### src/rtl/eth_tx_pkg.sv
// Shared definitions for the Ethernet II + IPv4 transmit framer.
// Contents: FSM state enum, header constants, latched-metadata struct and
// the ones-complement add used by the IPv4 header checksum.
package eth_tx_pkg;

    typedef enum logic [2:0] {
        IDLE,
        CSUM,
        HDR,
        PAYLOAD,
        FCS,
        DRAIN
    } eth_tx_state_e;

    localparam logic [15:0] ETHERTYPE_IPV4 = 16'h0800;
    localparam logic [7:0]  IPV4_VER_IHL   = 8'h45;
    localparam int          ETH_HDR_BYTES  = 14;
    localparam int          IPV4_HDR_BYTES = 20;

    typedef struct packed {
        logic [47:0] dst_mac;
        logic [47:0] src_mac;
        logic [31:0] src_ip;
        logic [31:0] dst_ip;
        logic [7:0]  protocol;
        logic [15:0] payload_len;
    } eth_tx_meta_s;

    // 16-bit add with the end-around carry folded back in. A single fold is
    // enough: 0xFFFF + 0xFFFF = 0x1FFFE folds to 0xFFFF without a new carry.
    function automatic logic [15:0] csum_add(input logic [15:0] a, input logic [15:0] b);
        logic [16:0] s;
        s = {1'b0, a} + {1'b0, b};
        return s[15:0] + {15'd0, s[16]};
    endfunction

endpackage

### src/rtl/crc32_byte.sv
// Byte-wise Ethernet CRC-32 step (reflected polynomial 0xEDB88320).
// Ports: crc_i - running CRC, data_i - next byte, crc_o - updated CRC.
// Purely combinational; init and final inversion are handled by the caller.
module crc32_byte (
    input  logic [31:0] crc_i,
    input  logic [7:0]  data_i,
    output logic [31:0] crc_o
);
    always_comb begin
        logic [31:0] c;
        c = crc_i ^ {24'd0, data_i};
        for (int b = 0; b < 8; b++) begin
            c = c[0] ? ((c >> 1) ^ 32'hEDB88320) : (c >> 1);
        end
        crc_o = c;
    end
endmodule

### src/rtl/eth_ipv4_tx_framer.sv
// Ethernet II + IPv4 transmit framer. Accepts one metadata beat, computes
// the IPv4 header checksum, emits the 34-byte header, then passes the L4
// segment through byte by byte.
// Ports: clk/rst (async active-high), meta_* (header metadata handshake),
//        s_axis_* (L4 bytes in), m_axis_* (framed bytes out),
//        err_pulse_o (length mismatch / oversize), busy_o (not IDLE).
// Build option: define ETH_FCS_EN to pad to 60 bytes and append CRC-32 FCS.
module eth_ipv4_tx_framer
    import eth_tx_pkg::*;
#(
    parameter logic [7:0] TTL           = 8'd64,
    parameter int          MAX_PAYLOAD   = 1480,
    parameter bit          DONT_FRAGMENT = 1'b1
) (
    input  logic        clk,
    input  logic        rst,
    input  logic        meta_valid_i,
    output logic        meta_ready_o,
    input  logic [47:0] meta_dst_mac_i,
    input  logic [47:0] meta_src_mac_i,
    input  logic [31:0] meta_src_ip_i,
    input  logic [31:0] meta_dst_ip_i,
    input  logic [7:0]  meta_protocol_i,
    input  logic [15:0] meta_payload_len_i,
    input  logic [7:0]  s_axis_tdata_i,
    input  logic        s_axis_tvalid_i,
    output logic        s_axis_tready_o,
    input  logic        s_axis_tlast_i,
    output logic [7:0]  m_axis_tdata_o,
    output logic        m_axis_tvalid_o,
    input  logic        m_axis_tready_i,
    output logic        m_axis_tlast_o,
    output logic        err_pulse_o,
    output logic        busy_o
);
    eth_tx_state_e state_q;
    eth_tx_meta_s  meta_q;
    logic [15:0]   ident_q, frame_ident_q, sum_q, cnt_q;
    logic [5:0]    idx_q;
    logic          err_q;

    logic [15:0]  total_len, flags, csum_word;
    logic [271:0] hdr_vec;
    logic [8:0]   hdr_bit;
    logic         m_hs, s_hs, last_pay;

    assign total_len = 16'(IPV4_HDR_BYTES) + meta_q.payload_len;
    assign flags     = DONT_FRAGMENT ? 16'h4000 : 16'h0000;
    assign hdr_vec   = {meta_q.dst_mac, meta_q.src_mac, ETHERTYPE_IPV4, IPV4_VER_IHL, 8'h00,
                        total_len, frame_ident_q, flags, TTL, meta_q.protocol, ~sum_q,
                        meta_q.src_ip, meta_q.dst_ip};
    assign hdr_bit   = 9'd264 - {idx_q, 3'b000};
    assign m_hs      = m_axis_tvalid_o & m_axis_tready_i;
    assign s_hs      = s_axis_tvalid_i & s_axis_tready_o;
    assign last_pay  = (cnt_q + 16'd1) == meta_q.payload_len;

    assign meta_ready_o = (state_q == IDLE);
    assign busy_o       = (state_q != IDLE);
    assign err_pulse_o  = err_q;

`ifdef ETH_FCS_EN
    localparam logic [15:0] PAD_END = 16'(60 - ETH_HDR_BYTES - IPV4_HDR_BYTES);
    logic [31:0] crc_q, crc_next;
    logic        pad;
    assign pad = cnt_q < PAD_END;
    crc32_byte u_crc (.crc_i(crc_q), .data_i(m_axis_tdata_o), .crc_o(crc_next));
`endif

    always_comb begin
        case (idx_q)
            6'd0:    csum_word = {IPV4_VER_IHL, 8'h00};
            6'd1:    csum_word = total_len;
            6'd2:    csum_word = frame_ident_q;
            6'd3:    csum_word = flags;
            6'd4:    csum_word = {TTL, meta_q.protocol};
            6'd5:    csum_word = meta_q.src_ip[31:16];
            6'd6:    csum_word = meta_q.src_ip[15:0];
            6'd7:    csum_word = meta_q.dst_ip[31:16];
            default: csum_word = meta_q.dst_ip[15:0];
        endcase
    end

    always_comb begin
        m_axis_tdata_o  = hdr_vec[hdr_bit +: 8];
        m_axis_tvalid_o = 1'b0;
        m_axis_tlast_o  = 1'b0;
        s_axis_tready_o = 1'b0;
        case (state_q)
            HDR: begin
                m_axis_tvalid_o = 1'b1;
`ifndef ETH_FCS_EN
                m_axis_tlast_o  = (idx_q == 6'd33) && (meta_q.payload_len == 16'd0);
`endif
            end
            PAYLOAD: begin
                m_axis_tdata_o  = s_axis_tdata_i;
                m_axis_tvalid_o = s_axis_tvalid_i;
                s_axis_tready_o = m_axis_tready_i;
`ifdef ETH_FCS_EN
                // A clean end hands tlast over to the FCS; only error ends carry it here.
                m_axis_tlast_o  = s_axis_tlast_i ^ last_pay;
`else
                m_axis_tlast_o  = s_axis_tlast_i | last_pay;
`endif
            end
`ifdef ETH_FCS_EN
            FCS: begin
                m_axis_tvalid_o = 1'b1;
                m_axis_tdata_o  = pad ? 8'h00 : ~crc_q[{idx_q[1:0], 3'b000} +: 8];
                m_axis_tlast_o  = !pad && (idx_q == 6'd3);
            end
`endif
            DRAIN:   s_axis_tready_o = 1'b1;
            default: ;
        endcase
    end

    always_ff @(posedge clk or posedge rst) begin
        if (rst) begin
            state_q       <= IDLE;
            meta_q        <= '0;
            ident_q       <= 16'h0000;
            frame_ident_q <= 16'h0000;
            sum_q         <= 16'h0000;
            cnt_q         <= 16'h0000;
            idx_q         <= 6'd0;
            err_q         <= 1'b0;
`ifdef ETH_FCS_EN
            crc_q         <= 32'hFFFFFFFF;
`endif
        end else begin
            err_q <= 1'b0;
            case (state_q)
                IDLE: if (meta_valid_i) begin
                    meta_q        <= '{dst_mac: meta_dst_mac_i, src_mac: meta_src_mac_i,
                                       src_ip: meta_src_ip_i, dst_ip: meta_dst_ip_i,
                                       protocol: meta_protocol_i, payload_len: meta_payload_len_i};
                    frame_ident_q <= ident_q;
                    ident_q       <= ident_q + 16'd1;
                    sum_q         <= 16'h0000;
                    cnt_q         <= 16'h0000;
                    idx_q         <= 6'd0;
`ifdef ETH_FCS_EN
                    crc_q         <= 32'hFFFFFFFF;
`endif
                    if (int'(meta_payload_len_i) > MAX_PAYLOAD) begin
                        err_q   <= 1'b1;
                        state_q <= DRAIN;
                    end else begin
                        state_q <= CSUM;
                    end
                end
                CSUM: begin
                    sum_q <= csum_add(sum_q, csum_word);
                    if (idx_q == 6'd8) begin
                        idx_q   <= 6'd0;
                        state_q <= HDR;
                    end else begin
                        idx_q <= idx_q + 6'd1;
                    end
                end
                HDR: if (m_hs) begin
`ifdef ETH_FCS_EN
                    crc_q <= crc_next;
`endif
                    if (idx_q == 6'd33) begin
                        idx_q <= 6'd0;
                        if (meta_q.payload_len != 16'd0) state_q <= PAYLOAD;
`ifdef ETH_FCS_EN
                        else state_q <= FCS;
`else
                        else state_q <= IDLE;
`endif
                    end else begin
                        idx_q <= idx_q + 6'd1;
                    end
                end
                PAYLOAD: if (s_hs) begin
`ifdef ETH_FCS_EN
                    crc_q <= crc_next;
`endif
                    cnt_q <= cnt_q + 16'd1;
                    if (s_axis_tlast_i) begin
                        err_q <= !last_pay;
`ifdef ETH_FCS_EN
                        state_q <= last_pay ? FCS : IDLE;
`else
                        state_q <= IDLE;
`endif
                    end else if (last_pay) begin
                        err_q   <= 1'b1;
                        state_q <= DRAIN;
                    end
                end
`ifdef ETH_FCS_EN
                FCS: if (m_hs) begin
                    if (pad) begin
                        cnt_q <= cnt_q + 16'd1;
                        crc_q <= crc_next;
                    end else if (idx_q == 6'd3) begin
                        state_q <= IDLE;
                    end else begin
                        idx_q <= idx_q + 6'd1;
                    end
                end
`endif
                DRAIN: if (s_axis_tvalid_i && s_axis_tlast_i) state_q <= IDLE;
                default: state_q <= IDLE;
            endcase
        end
    end
endmodule

### config.mk
export PLATFORM = asap7
export DESIGN_NAME = eth_ipv4_tx_framer
export DESIGN_NICKNAME = d
export VERILOG_FILES = /design/src/rtl/eth_tx_pkg.sv /design/src/rtl/crc32_byte.sv /design/src/rtl/eth_ipv4_tx_framer.sv
export SDC_FILE = /design/constraint.sdc
export NUM_CORES = 1
export LEC_CHECK = 0
export ABC_AREA = 1
export BUFFER_PORTS_ARGS = -buffer_cell BUFx2_ASAP7_75t_R
export CAP_MARGIN = 30
export CORE_MARGIN = 3
export CORE_UTILIZATION = 50
export CORNER = BC
export CTS_CLUSTER_SIZE = 14
export DETAILED_ROUTE_END_ITERATION = 12
export PLACE_DENSITY = 0.71
export SLEW_MARGIN = 20
export SYNTH_ARGS = -nofsm -noshare
export SYNTH_HDL_FRONTEND = slang
export SYNTH_SLANG_ARGS = --single-unit
export TNS_END_PERCENT = 50
### constraint.sdc
# times in ps, capacitances in fF
create_clock -name clk -period 660 [get_ports clk]
set_clock_uncertainty 5 [all_clocks]
set_input_delay 132 -clock clk [delete_from_list [all_inputs] [get_ports clk]]
set_output_delay 132 -clock clk [all_outputs]
set_load 5 [all_outputs]
### asap7_excerpts/config.mk
# Some lines of asap7/config.mk
# A value set with ?= is a default, which the design's own settings replace.
export DONT_USE_CELLS          = *x1p*_ASAP7* *xp*_ASAP7*
export DONT_USE_CELLS          += SDF* ICG*
export MIN_ROUTING_LAYER       ?= M2
export MIN_CLK_ROUTING_LAYER   ?= M4
export MAX_ROUTING_LAYER       ?= M7
### asap7_excerpts/tech.lef
# Some lines of asap7/lef/asap7_tech_1x_201209.lef
LAYER M1
  TYPE ROUTING ;
  DIRECTION VERTICAL ;
  PITCH 0.036 ;
  WIDTH 0.018 ;
END M1
LAYER M2
  TYPE ROUTING ;
  DIRECTION HORIZONTAL ;
  WIDTH 0.018 ;
  PITCH 0.045 0.036 ;
END M2
LAYER M3
  TYPE ROUTING ;
  DIRECTION VERTICAL ;
  PITCH 0.036 ;
  WIDTH 0.018 ;
END M3
LAYER M4
  TYPE ROUTING ;
  DIRECTION HORIZONTAL ;
  PITCH 0.048 ;
  WIDTH 0.024 ;
END M4
LAYER M5
  TYPE ROUTING ;
  DIRECTION VERTICAL ;
  PITCH 0.048 ;
  WIDTH 0.024 ;
END M5
LAYER M6
  TYPE ROUTING ;
  DIRECTION HORIZONTAL ;
  PITCH 0.064 ;
  WIDTH 0.032 ;
END M6
LAYER M7
  TYPE ROUTING ;
  DIRECTION VERTICAL ;
  PITCH 0.064 ;
  WIDTH 0.032 ;
  TYPE ROUTING ;
  DIRECTION VERTICAL ;
END M7
# Some lines of asap7/lef/asap7sc7p5t_28_R_1x_220121a.lef
SITE asap7sc7p5t
  CLASS CORE ;
  SIZE 0.054 BY 0.270 ;
END asap7sc7p5t
### asap7_excerpts/setRC.tcl
# Some lines of asap7/setRC.tcl
# kohm/um and fF/um, for estimates until the routed wires are extracted.
set_layer_rc -layer M2 -resistance 4.62311E-02 -capacitance 1.84542E-01
set_layer_rc -layer M3 -resistance 3.63251E-02 -capacitance 1.53955E-01
set_layer_rc -layer M4 -resistance 2.03083E-02 -capacitance 1.89434E-01
set_layer_rc -layer M5 -resistance 1.93005E-02 -capacitance 1.71593E-01
set_layer_rc -layer M6 -resistance 1.18619E-02 -capacitance 1.76146E-01
set_layer_rc -layer M7 -resistance 1.25311E-02 -capacitance 1.47030E-01
set_wire_rc -signal -resistance 3.23151E-02 -capacitance 1.73323E-01
set_wire_rc -clock -resistance 5.13971E-02 -capacitance 1.44549E-01
### asap7_excerpts/cells.lib
/* Excerpt of the cell library that the flow read, with its values unchanged. It holds, for a
   selection of cell families, the type with the most instances after synthesis of the first run.
   Some cells of the worst setup path after synthesis of the first run are included. Some of that
   path's arcs have their delay table, in full. Units and nominal conditions, the same in each file,
   are given once. Everything else is left out. */
/* asap7/lib/NLDM/asap7sc7p5t_AO_RVT_FF_nldm_211120.lib.gz */
library (asap7sc7p5t_AO_RVT_FF_nldm_211120) {
  delay_model : table_lookup;
  capacitive_load_unit (1,ff);
  leakage_power_unit : "1pW";
  time_unit : "1ps";
  voltage_unit : "1V";
  nom_temperature : 0;
  nom_voltage : 0.77;
  operating_conditions (PVT_0P77V_0C) {
    process : 1;
    temperature : 0;
    voltage : 0.77;
  }
  lu_table_template (delay_template_7x7_x1) {
    variable_1 : input_net_transition;
    variable_2 : total_output_net_capacitance;
  }
  cell (AO21x1_ASAP7_75t_R) {
    area : 0.08748;
    leakage_power () {
      value : 82.0151;
    }
    pin (Y) {
      direction : output;
      function : "(A1 * A2) + (B)";
      timing () {
        related_pin : "A1";
        timing_sense : positive_unate;
        timing_type : combinational;
        cell_fall (delay_template_7x7_x1) {
          index_1 ("5, 10, 20, 40, 80, 160, 320");
          index_2 ("0.72, 1.44, 2.88, 5.76, 11.52, 23.04, 46.08");
          values ( \
            "14.2571, 16.4411, 20.2241, 27.1479, 40.5492, 67.1766, 120.356", \
            "15.7496, 17.9323, 21.7202, 28.649, 42.0583, 68.6894, 121.87", \
            "18.6259, 20.8265, 24.6215, 31.5558, 44.9752, 71.6158, 124.8", \
            "22.8343, 25.0844, 28.9883, 36.0342, 49.4996, 76.1285, 129.303", \
            "28.8652, 31.261, 35.103, 42.2648, 55.7363, 82.5066, 135.692", \
            "37.7409, 40.306, 44.4185, 51.5643, 65.0574, 91.8543, 145.171", \
            "51.3679, 54.197, 58.655, 65.942, 79.5256, 106.239, 159.547" \
          );
        }
      }
    }
    pin (A1) {
      direction : input;
      capacitance : 0.620008;
    }
    pin (A2) {
      direction : input;
      capacitance : 0.634173;
    }
    pin (B) {
      direction : input;
      capacitance : 0.634463;
    }
  }
}
/* asap7/lib/NLDM/asap7sc7p5t_INVBUF_RVT_FF_nldm_220122.lib.gz */
library (asap7sc7p5t_INVBUF_RVT_FF_nldm_211120) {
  cell (INVx1_ASAP7_75t_R) {
    area : 0.04374;
    leakage_power () {
      value : 32.6162;
    }
    pin (Y) {
      direction : output;
      function : "!A";
    }
    pin (A) {
      direction : input;
      capacitance : 0.683716;
    }
  }
}
/* asap7/lib/NLDM/asap7sc7p5t_SIMPLE_RVT_FF_nldm_211120.lib.gz */
library (asap7sc7p5t_SIMPLE_RVT_FF_nldm_250407) {
  lu_table_template (delay_template_7x7) {
    variable_1 : input_net_transition;
    variable_2 : total_output_net_capacitance;
  }
  cell (NOR3x1_ASAP7_75t_R) {
    area : 0.16038;
    pin (Y) {
      direction : output;
      function : "(!A * !B * !C)";
      timing () {
        related_pin : "A";
        timing_sense : negative_unate;
        timing_type : combinational;
        cell_rise (delay_template_7x7) {
          index_1 ("5, 10, 20, 40, 80, 160, 320");
          index_2 ("0.72, 1.44, 2.88, 5.76, 11.52, 23.04, 46.08");
          values ( \
            "6.5491, 8.56408, 12.4378, 19.9998, 34.9844, 64.8903, 124.518", \
            "7.87921, 9.92119, 13.8058, 21.4021, 36.4334, 66.3029, 125.986", \
            "9.55968, 12.2477, 16.7024, 24.3232, 39.3542, 69.2684, 128.99", \
            "11.7696, 15.2238, 20.8781, 30.1026, 45.3081, 75.283, 134.99", \
            "14.5459, 18.9811, 26.3959, 38.2301, 56.8136, 87.3586, 147.068", \
            "18.1054, 23.7526, 33.2829, 48.5728, 72.8269, 110.281, 171.413", \
            "22.2067, 29.6078, 41.7849, 61.4368, 92.863, 141.954, 217.339" \
          );
        }
      }
    }
    pin (A) {
      direction : input;
      capacitance : 1.43523;
    }
    pin (B) {
      direction : input;
      capacitance : 1.39649;
    }
    pin (C) {
      direction : input;
      capacitance : 1.3572;
    }
  }
}
/* asap7/lib/NLDM/asap7sc7p5t_SEQ_RVT_FF_nldm_220123.lib */
library (asap7sc7p5t_SEQ_RVT_FF_nldm_220123) {
  cell (DFFASRHQNx1_ASAP7_75t_R) {
    area : 0.37908;
    leakage_power () {
      value : 190.671;
    }
    pin (QN) {
      direction : output;
      function : "IQN";
    }
    pin (CLK) {
      direction : input;
      capacitance : 0.503152;
    }
    pin (D) {
      direction : input;
      capacitance : 0.623429;
    }
    pin (RESETN) {
      direction : input;
      capacitance : 0.802909;
    }
    pin (SETN) {
      direction : input;
      capacitance : 1.16446;
    }
    ff (IQN,IQNN) {
      clear : "!SETN";
      clocked_on : "CLK";
      next_state : "!D";
      preset : "!RESETN";
    }
  }
}
-- After elaboration in Yosys (flattened, before gate mapping)
Cells that the tools add are included.
- bitwise gates (word level): 4
- mux-type cells: 31
- $lt $le $gt $ge: 1
- shift-type cells: 1
- eq/ne operators: 21
- $add $sub $neg: 7
- reductions and logical operators: 16
- operators by type and width (cell ; number):
    variable part select 272 x 10 -> 8 bit ; 1
    one-hot mux 16 bit (8 select lines) ; 1
    one-hot mux 16 bit (2 select lines) ; 2
    adder 16 x 1 -> 16 bit (second input constant) ; 2
    2-to-1 mux 16 bit ; 2
    2-to-1 mux 3 bit ; 9
    == test 6 x 3 -> 1 bit (second input constant) ; 4
    2-to-1 mux 6 bit ; 4
    one-hot mux 6 bit (3 select lines) ; 1
    adder 16 x 16 -> 17 bit ; 1
    adder 16 x 1 -> 16 bit ; 1
    adder 5 x 16 -> 16 bit (first input constant) ; 1
    == test 16 bit ; 1
    > comparator 16 x 11 -> 1 bit (second input constant) ; 1
    logical NOT 16 bit ; 1
    inverter 16 bit ; 1
    nonzero test 16 bit ; 1
    one-hot mux 3 bit (5 select lines) ; 1
    == test 6 x 2 -> 1 bit (second input constant) ; 2
    inequality test 2 bit (second input constant) ; 6
    subtractor 9 bit (first input constant) ; 1
    2-to-1 mux 8 bit ; 1
    one-hot mux 1 bit (2 select lines) ; 4
    AND reduction 7 bit ; 1
    other kinds (20) ; 31
- output and inout port bits: 14
- register bits: 258
- logic and storage cells: 94
- input bits: 198

-- Longest topological paths before layout
Gate-level depths: netlist of the first run.
- depth after elaboration: 6
- depth in mapped cells: 23
- gate-level depth less buffers: 22

-- Least setup slack after synthesis of the first run
OpenSTA, ideal clock, no wires.
- path type: reg2out
- start point: register cnt_q[0]
- end point: output m_axis_tlast_o
- arrival time: 302.9 ps
- buffers on the path: 0
- required time: 523.0 ps
- path slack: 220.1 ps
- cell stages (with the launch flop): 16
- cell sequence: DFFASRHQNx1 -> NOR2x1 -> AND2x2 -> NAND2x1 -> OR5x1 -> NOR3x1 -> NAND2x1 -> NOR2x1 -> NAND2x1 -> NAND2x1 -> INVx1 -> NAND2x1 -> AOI21x1 -> NAND3x1 -> OAI21x1 -> AO21x1
- cells in the longest elaborated chain, start to end: 4
- ends and longest elaborated chain (element ; line ; text):
    from (decl) ; eth_ipv4_tx_framer.sv:38 ; logic [15:0] ident_q, frame_ident_q, sum_q, cnt_q;
    from (signal assigned) ; eth_ipv4_tx_framer.sv:182 ; cnt_q <= cnt_q + 16'd1;
    adder 16 x 1 -> 16 bit ; eth_ipv4_tx_framer.sv:55 ; assign last_pay = (cnt_q + 16'd1) == meta_q.payload_len;
    == test 16 bit ; eth_ipv4_tx_framer.sv:55 ;
    OR 1 bit ; eth_ipv4_tx_framer.sv:103 ; m_axis_tlast_o = s_axis_tlast_i | last_pay;
    one-hot mux 1 bit (2 select lines) ; eth_ipv4_tx_framer.sv:88 ; case (state_q)
    to (decl) ; eth_ipv4_tx_framer.sv:32 ; output logic m_axis_tlast_o,
No other way between the ends.

-- Final worst setup path of the first run
- start point: register idx_q[0]
- end point: output m_axis_tdata_o[0]
- cells in the longest elaborated chain, start to end: 3
- ends and longest elaborated chain (element ; line ; text):
    from (decl) ; eth_ipv4_tx_framer.sv:39 ; logic [5:0] idx_q;
    from (signal assigned) ; eth_ipv4_tx_framer.sv:159 ; idx_q <= idx_q + 6'd1;
    from (signal assigned) ; eth_ipv4_tx_framer.sv:175 ; idx_q <= idx_q + 6'd1;
    subtractor 9 bit ; eth_ipv4_tx_framer.sv:52 ; assign hdr_bit = 9'd264 - {idx_q, 3'b000};
    variable part select 272 x 10 -> 8 bit ; eth_ipv4_tx_framer.sv:84 ; m_axis_tdata_o = hdr_vec[hdr_bit +: 8];
    2-to-1 mux 8 bit ; eth_ipv4_tx_framer.sv:88 ;
    to (decl) ; eth_ipv4_tx_framer.sv:29 ; output logic [7:0] m_axis_tdata_o,
No other way between the ends.

-- The excerpt's cells in the synthesized netlist of the first run
- instances and area (cell ; number ; area (um^2)):
    INVx1 ; 321 ; 14.041
    DFFASRHQNx1 ; 258 ; 97.803
    AO21x1 ; 247 ; 21.608
    NOR3x1 ; 18 ; 2.887
    other types (40) ; 1174 ; 126.365
    total ; 2018 ; 262.702

-- Cell delays on the worst setup path before layout of the first run
OpenSTA, ideal clock, no wires.
- path type: reg2out
- clock arrival at the launching flip-flop: 0.0 ps
- arc by arc (cell ; timing arc ; edge in and out ; input slew (ps) ; load (fF) ; arc delay (ps) ; output arrival (ps)):
    DFFASRHQNx1 ; CLK->QN ; rise->fall ; 0.0 ; 5.11 ; 52.7 ; 52.7
    NOR2x1 ; A->Y ; fall->rise ; 37.4 ; 1.48 ; 14.5 ; 67.2
    AND2x2 ; A->Y ; rise->rise ; 16.9 ; 2.00 ; 17.8 ; 85.0
    NAND2x1 ; B->Y ; rise->fall ; 10.2 ; 2.62 ; 10.6 ; 95.6
    OR5x1 ; B->Y ; fall->fall ; 15.7 ; 3.53 ; 40.0 ; 135.6
    NOR3x1 ; A->Y ; fall->rise ; 25.8 ; 3.41 ; 19.4 ; 155.0
    NAND2x1 ; B->Y ; rise->fall ; 29.2 ; 2.10 ; 13.1 ; 168.1
    NOR2x1 ; B->Y ; fall->rise ; 17.2 ; 2.16 ; 13.3 ; 181.4
    NAND2x1 ; B->Y ; rise->fall ; 18.1 ; 4.87 ; 17.5 ; 198.9
    NAND2x1 ; A->Y ; fall->rise ; 26.0 ; 1.76 ; 17.2 ; 216.1
    INVx1 ; A->Y ; rise->fall ; 19.7 ; 1.08 ; 8.7 ; 224.8
    NAND2x1 ; B->Y ; fall->rise ; 10.3 ; 2.30 ; 12.4 ; 237.2
    AOI21x1 ; A1->Y ; rise->fall ; 20.9 ; 1.42 ; 11.8 ; 249.0
    NAND3x1 ; A->Y ; fall->rise ; 14.4 ; 2.16 ; 14.2 ; 263.2
    OAI21x1 ; A2->Y ; rise->fall ; 22.9 ; 1.69 ; 11.1 ; 274.3
    AO21x1 ; A1->Y ; fall->fall ; 16.1 ; 5.00 ; 28.6 ; 302.9
- arrival time: 302.9 ps
- required time: 523.0 ps
- path slack: 220.1 ps

==> results.yml, run 1 <==
detailed_routing:
  drt_wl_total_um: 7390
  dr_wl_m4_um: 1121
  wl_m2_um: 2304
  wl_per_cell_um: 2.861
  via_count: 20240
  drt_iter0_drc: 585
  drc: 0
  viasPerCell: 7.836
  ant_nets: 0
  dr_wl_m3_um: 3602
  dr.pass1.iters: 4
global_routing:
  grt_first_pass_wirelength_um: 10790
  overflow: 0
  grt_pass1_vias: 18150
  gr-usage-all-layers: 0.1033
  grt_max_degree: 140
yosys:
  ys_types: 44
  synth_comb_area_leader: "simple AND/OR/NAND/NOR gates"
  yosysWarnings: 1
  synthAdderAreaFrac: 0.001277
  synth_top_flop_cell: "DFFASRHQNx1"
  synth-compound-area-share: 0.2420
  synth-xor-area-share: 0.04956
  netlist_instances: 2018
  syn_area_um2: 262.7
  ys_ff_latch: 258
  yosys.area_share.simple: 0.2436
  seq_area_frac_synth: 0.3723
  async_flop_share: 1.000
  avgSynthCellArea_um2: 0.1302
floorplan:
  die_y_um: 28.92
  row_count: 84
  die-area_um2: 836.4
  start_util: 0.5059
  io_pins: 212
  core_um2: 519.3
  fp.dieW_um: 28.92
clocking:
  cts_buffers: 22
  cts_hold_buf: 0
  cts-htree-levels: 1
  ctsResizeCount: 0
  cts.path.max_buffers: 3
  clkSinkCount: 258
  clkLatencyLatePin_ps: 71
  clkTransAtPathRegs_ps: 11
  cts_tree: "done"
  clockRootBuffer: "BUFx8"
  cts_post_setup_buffers_inserted: 0
placement:
  placedCellCount: 2557
  numPortBuffers: 211
  dpl_cell_area_um2: 286.9
  place_congestion: 0.6142
  hpwlAfterDp_um: 5856
power_and_ir_drop:
  p_sw_mw: 2.223
  pwr-share-clk: 0.113
  p_int_mw: 2.384
  seqPwrFrac: 0.239
  p_per_area_nw_per_um2: 15630
  p_sw_frac: 0.4825
  p_leak_nw: 148.9
  combPwrFrac: 0.648
  vdd_drop_max_v: 0.004888
finish:
  nets: 2614
  fill_cells: 2793
  layout-drive-gt1-share: 0.1959
  instances_no_fill: 2583
  antenna-diode-count: 0
  postLayoutCellArea_um2: 294.8
  fin_util: 0.5677
  syn2layout_area_growth_pct: 12.22
timing:
  setup_tns_ps: 0
  slew_violations: 0
  period_share: 0.9029
  max_freq_mhz: 1678
  tightest_slew_ps: 259.4
  setup_viol: 0
  hold_viol: 0
  maxSlewHeadroom: 0.1894
  rsz0062_at_grt: "no"
  final.min_clock_period_ps: 595.9
worst_setup_path:
  required_ps: 523
  end_kind: "output pin"
  path_class: "register to output pin"
  crit_arrival_ps: 459
  critPathMaxFanout: 43
  cp-start-kind: "register"
hold_path:
  worstHoldPathType: "register to register"
run_status:
  status: "complete, no violations"
run:
  drv_cap: 0
==> cell type report <==
type / instances / area (um^2) / area share
multi-input cells: 1317 / 141.0 / 0.4784
inverters: 332 / 14.89 / 0.05049
clock inverters: 1 / 0.3208 / 0.001088
tie cells: 258 / 11.28 / 0.03828
well taps: 168 / 4.899 / 0.01662
flip-flops and latches: 258 / 97.80 / 0.3318
repair buffers: 226 / 17.64 / 0.05984
clock buffers: 23 / 6.940 / 0.02354
==> sequential cells by signal, indices dropped and copies added (netlist names) <==
register / cells
cnt_q: 16
err_pulse_o: 1
frame_ident_q: 16
hdr_vec: 168
ident_q: 16
idx_q: 6
meta_q: 16
state_q: 3
sum_q: 16
==> critical path, cell delays in order, from the launching register on <==
cell and delay, ps:
DFFASRHQNx1 79, INVx4 31, NOR2x2 49, AO22x1 45, OR4x1 22, OA211x2 27
AO21x1 18, NAND2x1 9, AO21x1 16, OA21x2 17, NOR2x1 8, AO21x1 19
BUFx2 20
==> power groups by stage <==
stage | clock network (mW) | logic [mW] | registers, mW
3_3_place_gp | 0 | 2.92 | 1.11
3_5_place_dp | 0 | 2.94 | 1.11
4_1_cts | 0.524 | 2.95 | 1.10
2_1_floorplan | 0 | 2.63 | 1.07
6_report | 0.521 | 2.99 | 1.10
5_1_grt | 0.541 | 3.08 | 1.11
==> cells by family after synthesis <==
| family | Yosys count |
|---|---|
| compound gates | 585 |
| xor+xnor | 81 |
| fa+ha+maj | 2 |
| buf+inv | 442 |
| flops | 258 |
| other cells | 1 |
| simple gates | 649 |
==> cells in the mapped netlist, types with 23 or more instances <==
master,n,share of area
INVx1,321,0.053
DFFASRHQNx1,258,0.37
BUFx2,101,0.028
NAND2x1,147,0.049
AO221x1,26,0.014
NOR2x1,146,0.049
AND3x1,208,0.069
NAND3x1,37,0.023
AO21x1,247,0.082
NOR2x2,23,0.013
XOR2x2,76,0.046
AOI22x1,27,0.015
OAI21x1,84,0.037
AOI21x1,55,0.024
AO22x1,55,0.027
OA21x2,41,0.016
==> worst paths after layout <==
path	from	endpoint	slack [ps]	cells past startpoint
worst min register to register	ident_q[14]	frame_ident_q[14]	36	1
min in group asynchronous	rst	hdr_vec[201]	70	2
max in group asynchronous	rst	cnt_q[9]	434	4
worst max-delay path	idx_q[0]	m_axis_tdata_o[0]	64	12
worst min-delay path	ident_q[14]	frame_ident_q[14]	36	1
worst max register to register	idx_q[0]	sum_q[12]	126	19
==> layout by cell type, fill, tap and decap left out, drive strengths merged, types with 2 or more instances in the layout <==
cell	count
OR3	4
OAI22	12
OR4	9
OAI21	84
AO32	15
NOR2	169
NAND3	39
BUF	249
AND3	208
OA211	17
OR5	4
AOI22	27
TIEHI	258
AO22	55
AOI21	55
XOR2	78
XNOR2	3
AOI221	2
AO221	26
NAND2	166
OA21	41
INV	332
AOI211	2
NOR3	18
DFFASRHQN	258
AND2	20
AND4	7
AO21	247
OR2	5
==> metal layers <==
layer | share of wire | global-route usage
M4 | 0.15 | 0.04674
M7 | 0 | 0
M6 | 0 | 0
M2 | 0.31 | 0.2120
M3 | 0.49 | 0.2128
M5 | 0.049 | 0.03173
==> stage by stage <==
stage	hold slack (ps)	setup slack [ps]	power [mW]
after CTS	37.70	75.09	4.574
after detailed placement	39.20	135.3	4.051
after global placement	38.28	146.2	4.030
after global routing	39.51	49.12	4.736
final	36.00	64.09	4.608
after floorplan	37.55	31.81	3.696
Note: power is estimated with default switching activity, not from simulation.
==> run 2, diff against run 1 <==
CORE_UTILIZATION = 45   (was 50)
PLACE_DENSITY = 0.65   (was 0.71)
==> run 2 against run 1 <==
Effect of this change:
- count of clock-buffer cells in the layout did not move
- total power rose by 0.32%
- flip-flop and latch count did not move
- via count fell by 0.47%
- sequential share of layout area barely moved
- sequential power barely moved
- clock power barely moved
- final cell count rose by 0.35%
- highest routed layer is now M7
- utilization fell by 5.3 points
- die area rose by 8.8%
- hold slack improved by 3.5 ps
==> results.yml, run 2 (synthesized netlist as in run 1, its figures left out) <==
clocking:
  cts-htree-levels: 1
  clkLatencyLatePin_ps: 71
  cts.path.max_buffers: 3
  clkSinkCount: 258
  clockRootBuffer: "BUFx8"
  cts_post_setup_buffers_inserted: 0
  cts_hold_buf: 0
  cts_tree: "done"
  ctsResizeCount: 0
  clkTransAtPathRegs_ps: 12
  cts_buffers: 22
hold_path:
  worstHoldPathType: "register to register"
  holdPathEnd: "frame_ident_q[14]"
  hold-path-cell-count: 1
  hp-start: "ident_q[14]"
timing:
  slew_violations: 0
  period_share: 0.9095
  setup_tns_ps: 0
  final.min_clock_period_ps: 600.2
  max_freq_mhz: 1666
  maxSlewHeadroom: 0.2847
  rsz0062_at_grt: "no"
  tightest_slew_ps: 228.9
  setup_viol: 0
  hold_viol: 0
detailed_routing:
  drc: 0
  wl_per_cell_um: 2.944
  drt_wl_total_um: 7631
  dr_wl_m3_um: 3668
  drt_iter0_drc: 575
  dr_wl_m4_um: 1106
  via_count: 20150
  ant_nets: 0
  dr.pass1.iters: 4
  wl_m2_um: 2502
  viasPerCell: 7.772
run:
  drv_cap: 0
placement:
  numPortBuffers: 211
  place_congestion: 0.6381
  dpl_cell_area_um2: 287.0
  hpwlAfterDp_um: 6053
finish:
  antenna-diode-count: 0
  final_cell_mix: "INVx1 (319), DFFASRHQNx1 (258), TIEHIx1 (258)"
  largest_reg_flops: 168
  nets: 2615
  postLayoutCellArea_um2: 294.6
  layout-drive-gt1-share: 0.1962
  syn2layout_area_growth_pct: 12.14
  layout_commonest_cell: "INVx1"
floorplan:
  die_y_um: 30.16
  start_util: 0.4591
  die-area_um2: 909.7
  core_um2: 572.2
  row_count: 88
  io_pins: 212
  fp.dieW_um: 30.16
power_and_ir_drop:
  p_int_mw: 2.388
  p_leak_nw: 148.5
  vdd_drop_max_v: 0.004530
  seqPwrFrac: 0.239
  p_sw_mw: 2.234
  p_sw_frac: 0.4833
  combPwrFrac: 0.649
  p_per_area_nw_per_um2: 15690
  pwr-share-clk: 0.113
worst_setup_path:
  cp-start-kind: "register"
  path_class: "register to output pin"
  required_ps: 523
  crit_arrival_ps: 463
  rr_startpoint: "idx_q[0]"
  end_kind: "output pin"
  reg2regPathDepth: 19
  critPathMaxFanout: 37
  ff2ff_setup_slack_ps: 121
  reg2reg_to: "sum_q[12]"
global_routing:
  overflow: 0
  gr-usage-all-layers: 0.09770
  grt_pass1_vias: 17950
  grt_max_degree: 111
  grt_first_pass_wirelength_um: 11030
run_status:
  status: "complete, no violations"
-- run 2: cell count changes in the layout (fill, tap and decap cells not counted), sizes merged --
cell	change
BUF	+1
-- run 2: power groups by stage --
stage	Combinational (mW)	Sequential, mW	Clock (mW)
after floorplan	2.63	1.07	0
after detailed placement	2.95	1.11	0
after CTS	2.96	1.10	0.522
final	3.00	1.10	0.521
after global routing	3.10	1.11	0.540
after global placement	2.94	1.11	0
-- run 2: final cells by class --
| type | instances | area [um^2] |
|---|---|---|
| Tap cell | 176 | 5.132 |
| Inverter | 332 | 14.89 |
| Sequential cell | 258 | 97.80 |
| Tie cell | 258 | 11.28 |
| Timing Repair Buffer | 227 | 17.20 |
| Clock buffer | 23 | 6.940 |
| Clock inverter | 1 | 0.3208 |
| Fill cell | 3084 | 277.6 |
| Multi-Input combinational cell | 1317 | 141.0 |
-- run 2: per-stage QoR --
step | util | cells | total power, mW | hold WS, ps | setup slack (ps)
after floorplan | - | 2275 | 3.696 | 37.55 | 31.81
after global placement | 0.5016 | 2567 | 4.049 | 38.79 | 143.3
after detailed placement | 0.5016 | 2567 | 4.064 | 39.26 | 136.0
after CTS | 0.5143 | 2591 | 4.588 | 39.45 | 73.04
after global routing | 0.5148 | 2592 | 4.752 | 41.00 | 49.97
final | 0.5148 | 2592 | 4.623 | 39.50 | 59.75
-- run 2: worst max path at each step --
stage,from,endpoint,slack [ps]
2_1_floorplan,rst,cnt_q[0],32
3_3_place_gp,idx_q[0],sum_q[12],143
3_5_place_dp,idx_q[0],sum_q[12],136
4_1_cts,idx_q[0],m_axis_tdata_o[0],73
5_1_grt,idx_q[0],m_axis_tdata_o[0],50
6_report,idx_q[0],m_axis_tdata_o[0],60
-- run 2: worst max-delay path, cell delays in order (launching register included) --
cell and delay (ps):
DFFASRHQNx1 80, AND2x2 68, INVx2 47, NOR2x1 13
OR4x1 26, OA211x2 28, AO21x1 18, NAND2x1 8
AO21x1 17, OA21x2 18, NOR2x1 9, AO21x1 20
BUFx2 20
-- run 2: routing by layer --
| layer | up-vias | part of all wire | global-route usage |
|---|---|---|---|
| M1 | 7240 | - | - |
| M2 | 11200 | 0.33 | 0.2055 |
| M3 | 1486 | 0.48 | 0.1991 |
| M4 | 210 | 0.14 | 0.04489 |
| M5 | 11 | 0.044 | 0.02641 |
| M6 | 2 | 0.0017 | 0 |
| M7 | - | 0.00026 | 0 |
==> run 3, diff against run 2 <==
CTS_BUF_LIST = BUFx4_ASAP7_75t_R BUFx8_ASAP7_75t_R   (was unset)
GPL_ROUTABILITY_DRIVEN = 1   (was unset)
==> run 3 against run 2 <==
Effect of this change:
- count of clock-buffer cells in the layout up 29
- design area up 0.42%
- register-to-register slack better by 3 ps
- global-route usage about the same
- first-iteration DRC count up 4.9%
- critical path type unchanged
- critical endpoint unchanged
==> results.yml, run 3 (synthesized netlist as in run 1, its figures left out) <==
run_status:
  status: "complete, no violations"
timing:
  setup_viol: 0
  tightest_slew_ps: 219.2
  hold_slack_ps: 39.79
  hold_viol: 0
  period_share: 0.9003
  setup_tns_ps: 0
  slew_violations: 0
  max_freq_mhz: 1683
  rsz0062_at_grt: "no"
  final.min_clock_period_ps: 594.2
  maxSlewHeadroom: 0.3151
global_routing:
  gr-usage-all-layers: 0.09793
  use_m4: 0.04663
  overflow: 0
  grt_use_m3: 0.1990
  grt_first_pass_wirelength_um: 11050
  top_usage_layer: "M2"
  use_m2: 0.2059
  grt_pass1_vias: 18050
  grt_max_degree: 111
worst_setup_path:
  critPathMaxFanout: 37
  crit_arrival_ps: 457
  required_ps: 523
  critPathLaunch: "idx_q[0]"
  crit_end: "m_axis_tdata_o[0]"
  rr_startpoint: "idx_q[0]"
  path_class: "register to output pin"
  end_kind: "output pin"
  reg2regPathDepth: 19
  cp-start-kind: "register"
  reg2reg_to: "sum_q[12]"
  ff2ff_setup_slack_ps: 124
placement:
  placedCellCount: 2567
  place_congestion: 0.6381
  hpwlAfterDp_um: 6053
  dpl_cell_area_um2: 287.0
  numPortBuffers: 211
finish:
  postLayoutCellArea_um2: 295.8
  syn2layout_area_growth_pct: 12.61
  antenna-diode-count: 0
  final_cell_mix: "INVx1 (319), DFFASRHQNx1 (258), TIEHIx1 (258)"
  instances_no_fill: 2623
  layout-drive-gt1-share: 0.2064
  layout_commonest_cell: "INVx1"
  nets: 2624
  largest_reg_flops: 168
clocking:
  clkSinkCount: 258
  clkTransAtPathRegs_ps: 12
  ctsResizeCount: 0
  cts_buffers: 31
  cts-htree-levels: 1
  clockRootBuffer: "BUFx8"
  clkLatencyLatePin_ps: 69
  cts_post_setup_buffers_inserted: 0
  cts_hold_buf: 0
  cts.path.max_buffers: 3
  cts_tree: "done"
run:
  drv_cap: 0
detailed_routing:
  drc: 0
  drt_iter0_drc: 603
  dr_wl_m3_um: 3679
  viasPerCell: 7.735
  drt_wl_total_um: 7647
  wl_per_cell_um: 2.915
  wl_m2_um: 2484
  ant_nets: 0
  dr_wl_m4_um: 1152
  dr.pass1.iters: 4
  via_count: 20290
floorplan:
  row_count: 88
  die_y_um: 30.16
  io_pins: 212
  start_util: 0.4591
  die-area_um2: 909.7
  fp.dieW_um: 30.16
  core_um2: 572.2
power_and_ir_drop:
  pwr-share-clk: 0.115
  seqPwrFrac: 0.238
  combPwrFrac: 0.647
  p_total_mw: 4.637
  vdd_drop_max_v: 0.004700
  p_sw_frac: 0.4807
  p_leak_nw: 148.6
  p_per_area_nw_per_um2: 15680
  p_int_mw: 2.408
  p_sw_mw: 2.229
hold_path:
  hold-path-cell-count: 1
  worstHoldPathType: "register to register"
[run 3: cell types whose count changed in the layout (fill, tap and decap cells not counted), sizes merged]
cell / before / now
CKINVDC: 1 / 0
BUF: 250 / 279
INV: 332 / 335
[run 3: per-layer routing]
metal,vias to the layer above,part of all wire
M5,6,0.043
M7,-,0
M1,7280,-
M4,200,0.15
M2,11260,0.32
M6,0,0.00013
M3,1540,0.48
[run 3: power by group through the flow]
stage                     Sequential (mW)  Clock [mW]  Combinational [mW]
final                                1.10       0.535                3.00
after global routing                 1.11       0.556                3.10
after global placement               1.11           0                2.94
after CTS                            1.10       0.537                2.96
after floorplan                      1.07           0                2.63
after detailed placement             1.11           0                2.95
[run 3: how the worst min path moves through the flow]
stage          slack (ps)                end        start
6_report               40  frame_ident_q[14]  ident_q[14]
5_1_grt                41  frame_ident_q[14]  ident_q[14]
4_1_cts                40  frame_ident_q[14]  ident_q[14]
3_5_place_dp           39  frame_ident_q[14]  ident_q[14]
3_3_place_gp           39  frame_ident_q[14]  ident_q[14]
2_1_floorplan          38  frame_ident_q[14]  ident_q[14]
[run 3: stage by stage]
stage                 util  setup slack, ps
detailed placement  0.5016            136.0
global route        0.5170            52.38
CTS                 0.5164            73.29
finish              0.5170            65.82
global placement    0.5016            143.3
floorplan                -            31.81
[run 3: final cells by class]
cell class / count / area, um^2
timing repair buffer: 227 / 17.20
clock inverter: 3 / 0.1895
tie: 258 / 11.28
fill: 3096 / 276.4
sequential: 258 / 97.80
inverter: 332 / 14.89
multi-input combinational: 1317 / 141.0
tap: 176 / 5.132
clock buffer: 52 / 8.296
[run 3: critical path: stages, from the launching register on]
cell and delay (ps):
DFFASRHQNx1 80, AND2x2 70, INVx2 45, NOR2x1 13, OR4x1 26, OA211x2 28
AO21x1 18, NAND2x1 8, AO21x1 17, OA21x2 18, NOR2x1 9, AO21x1 20
BUFx2 20
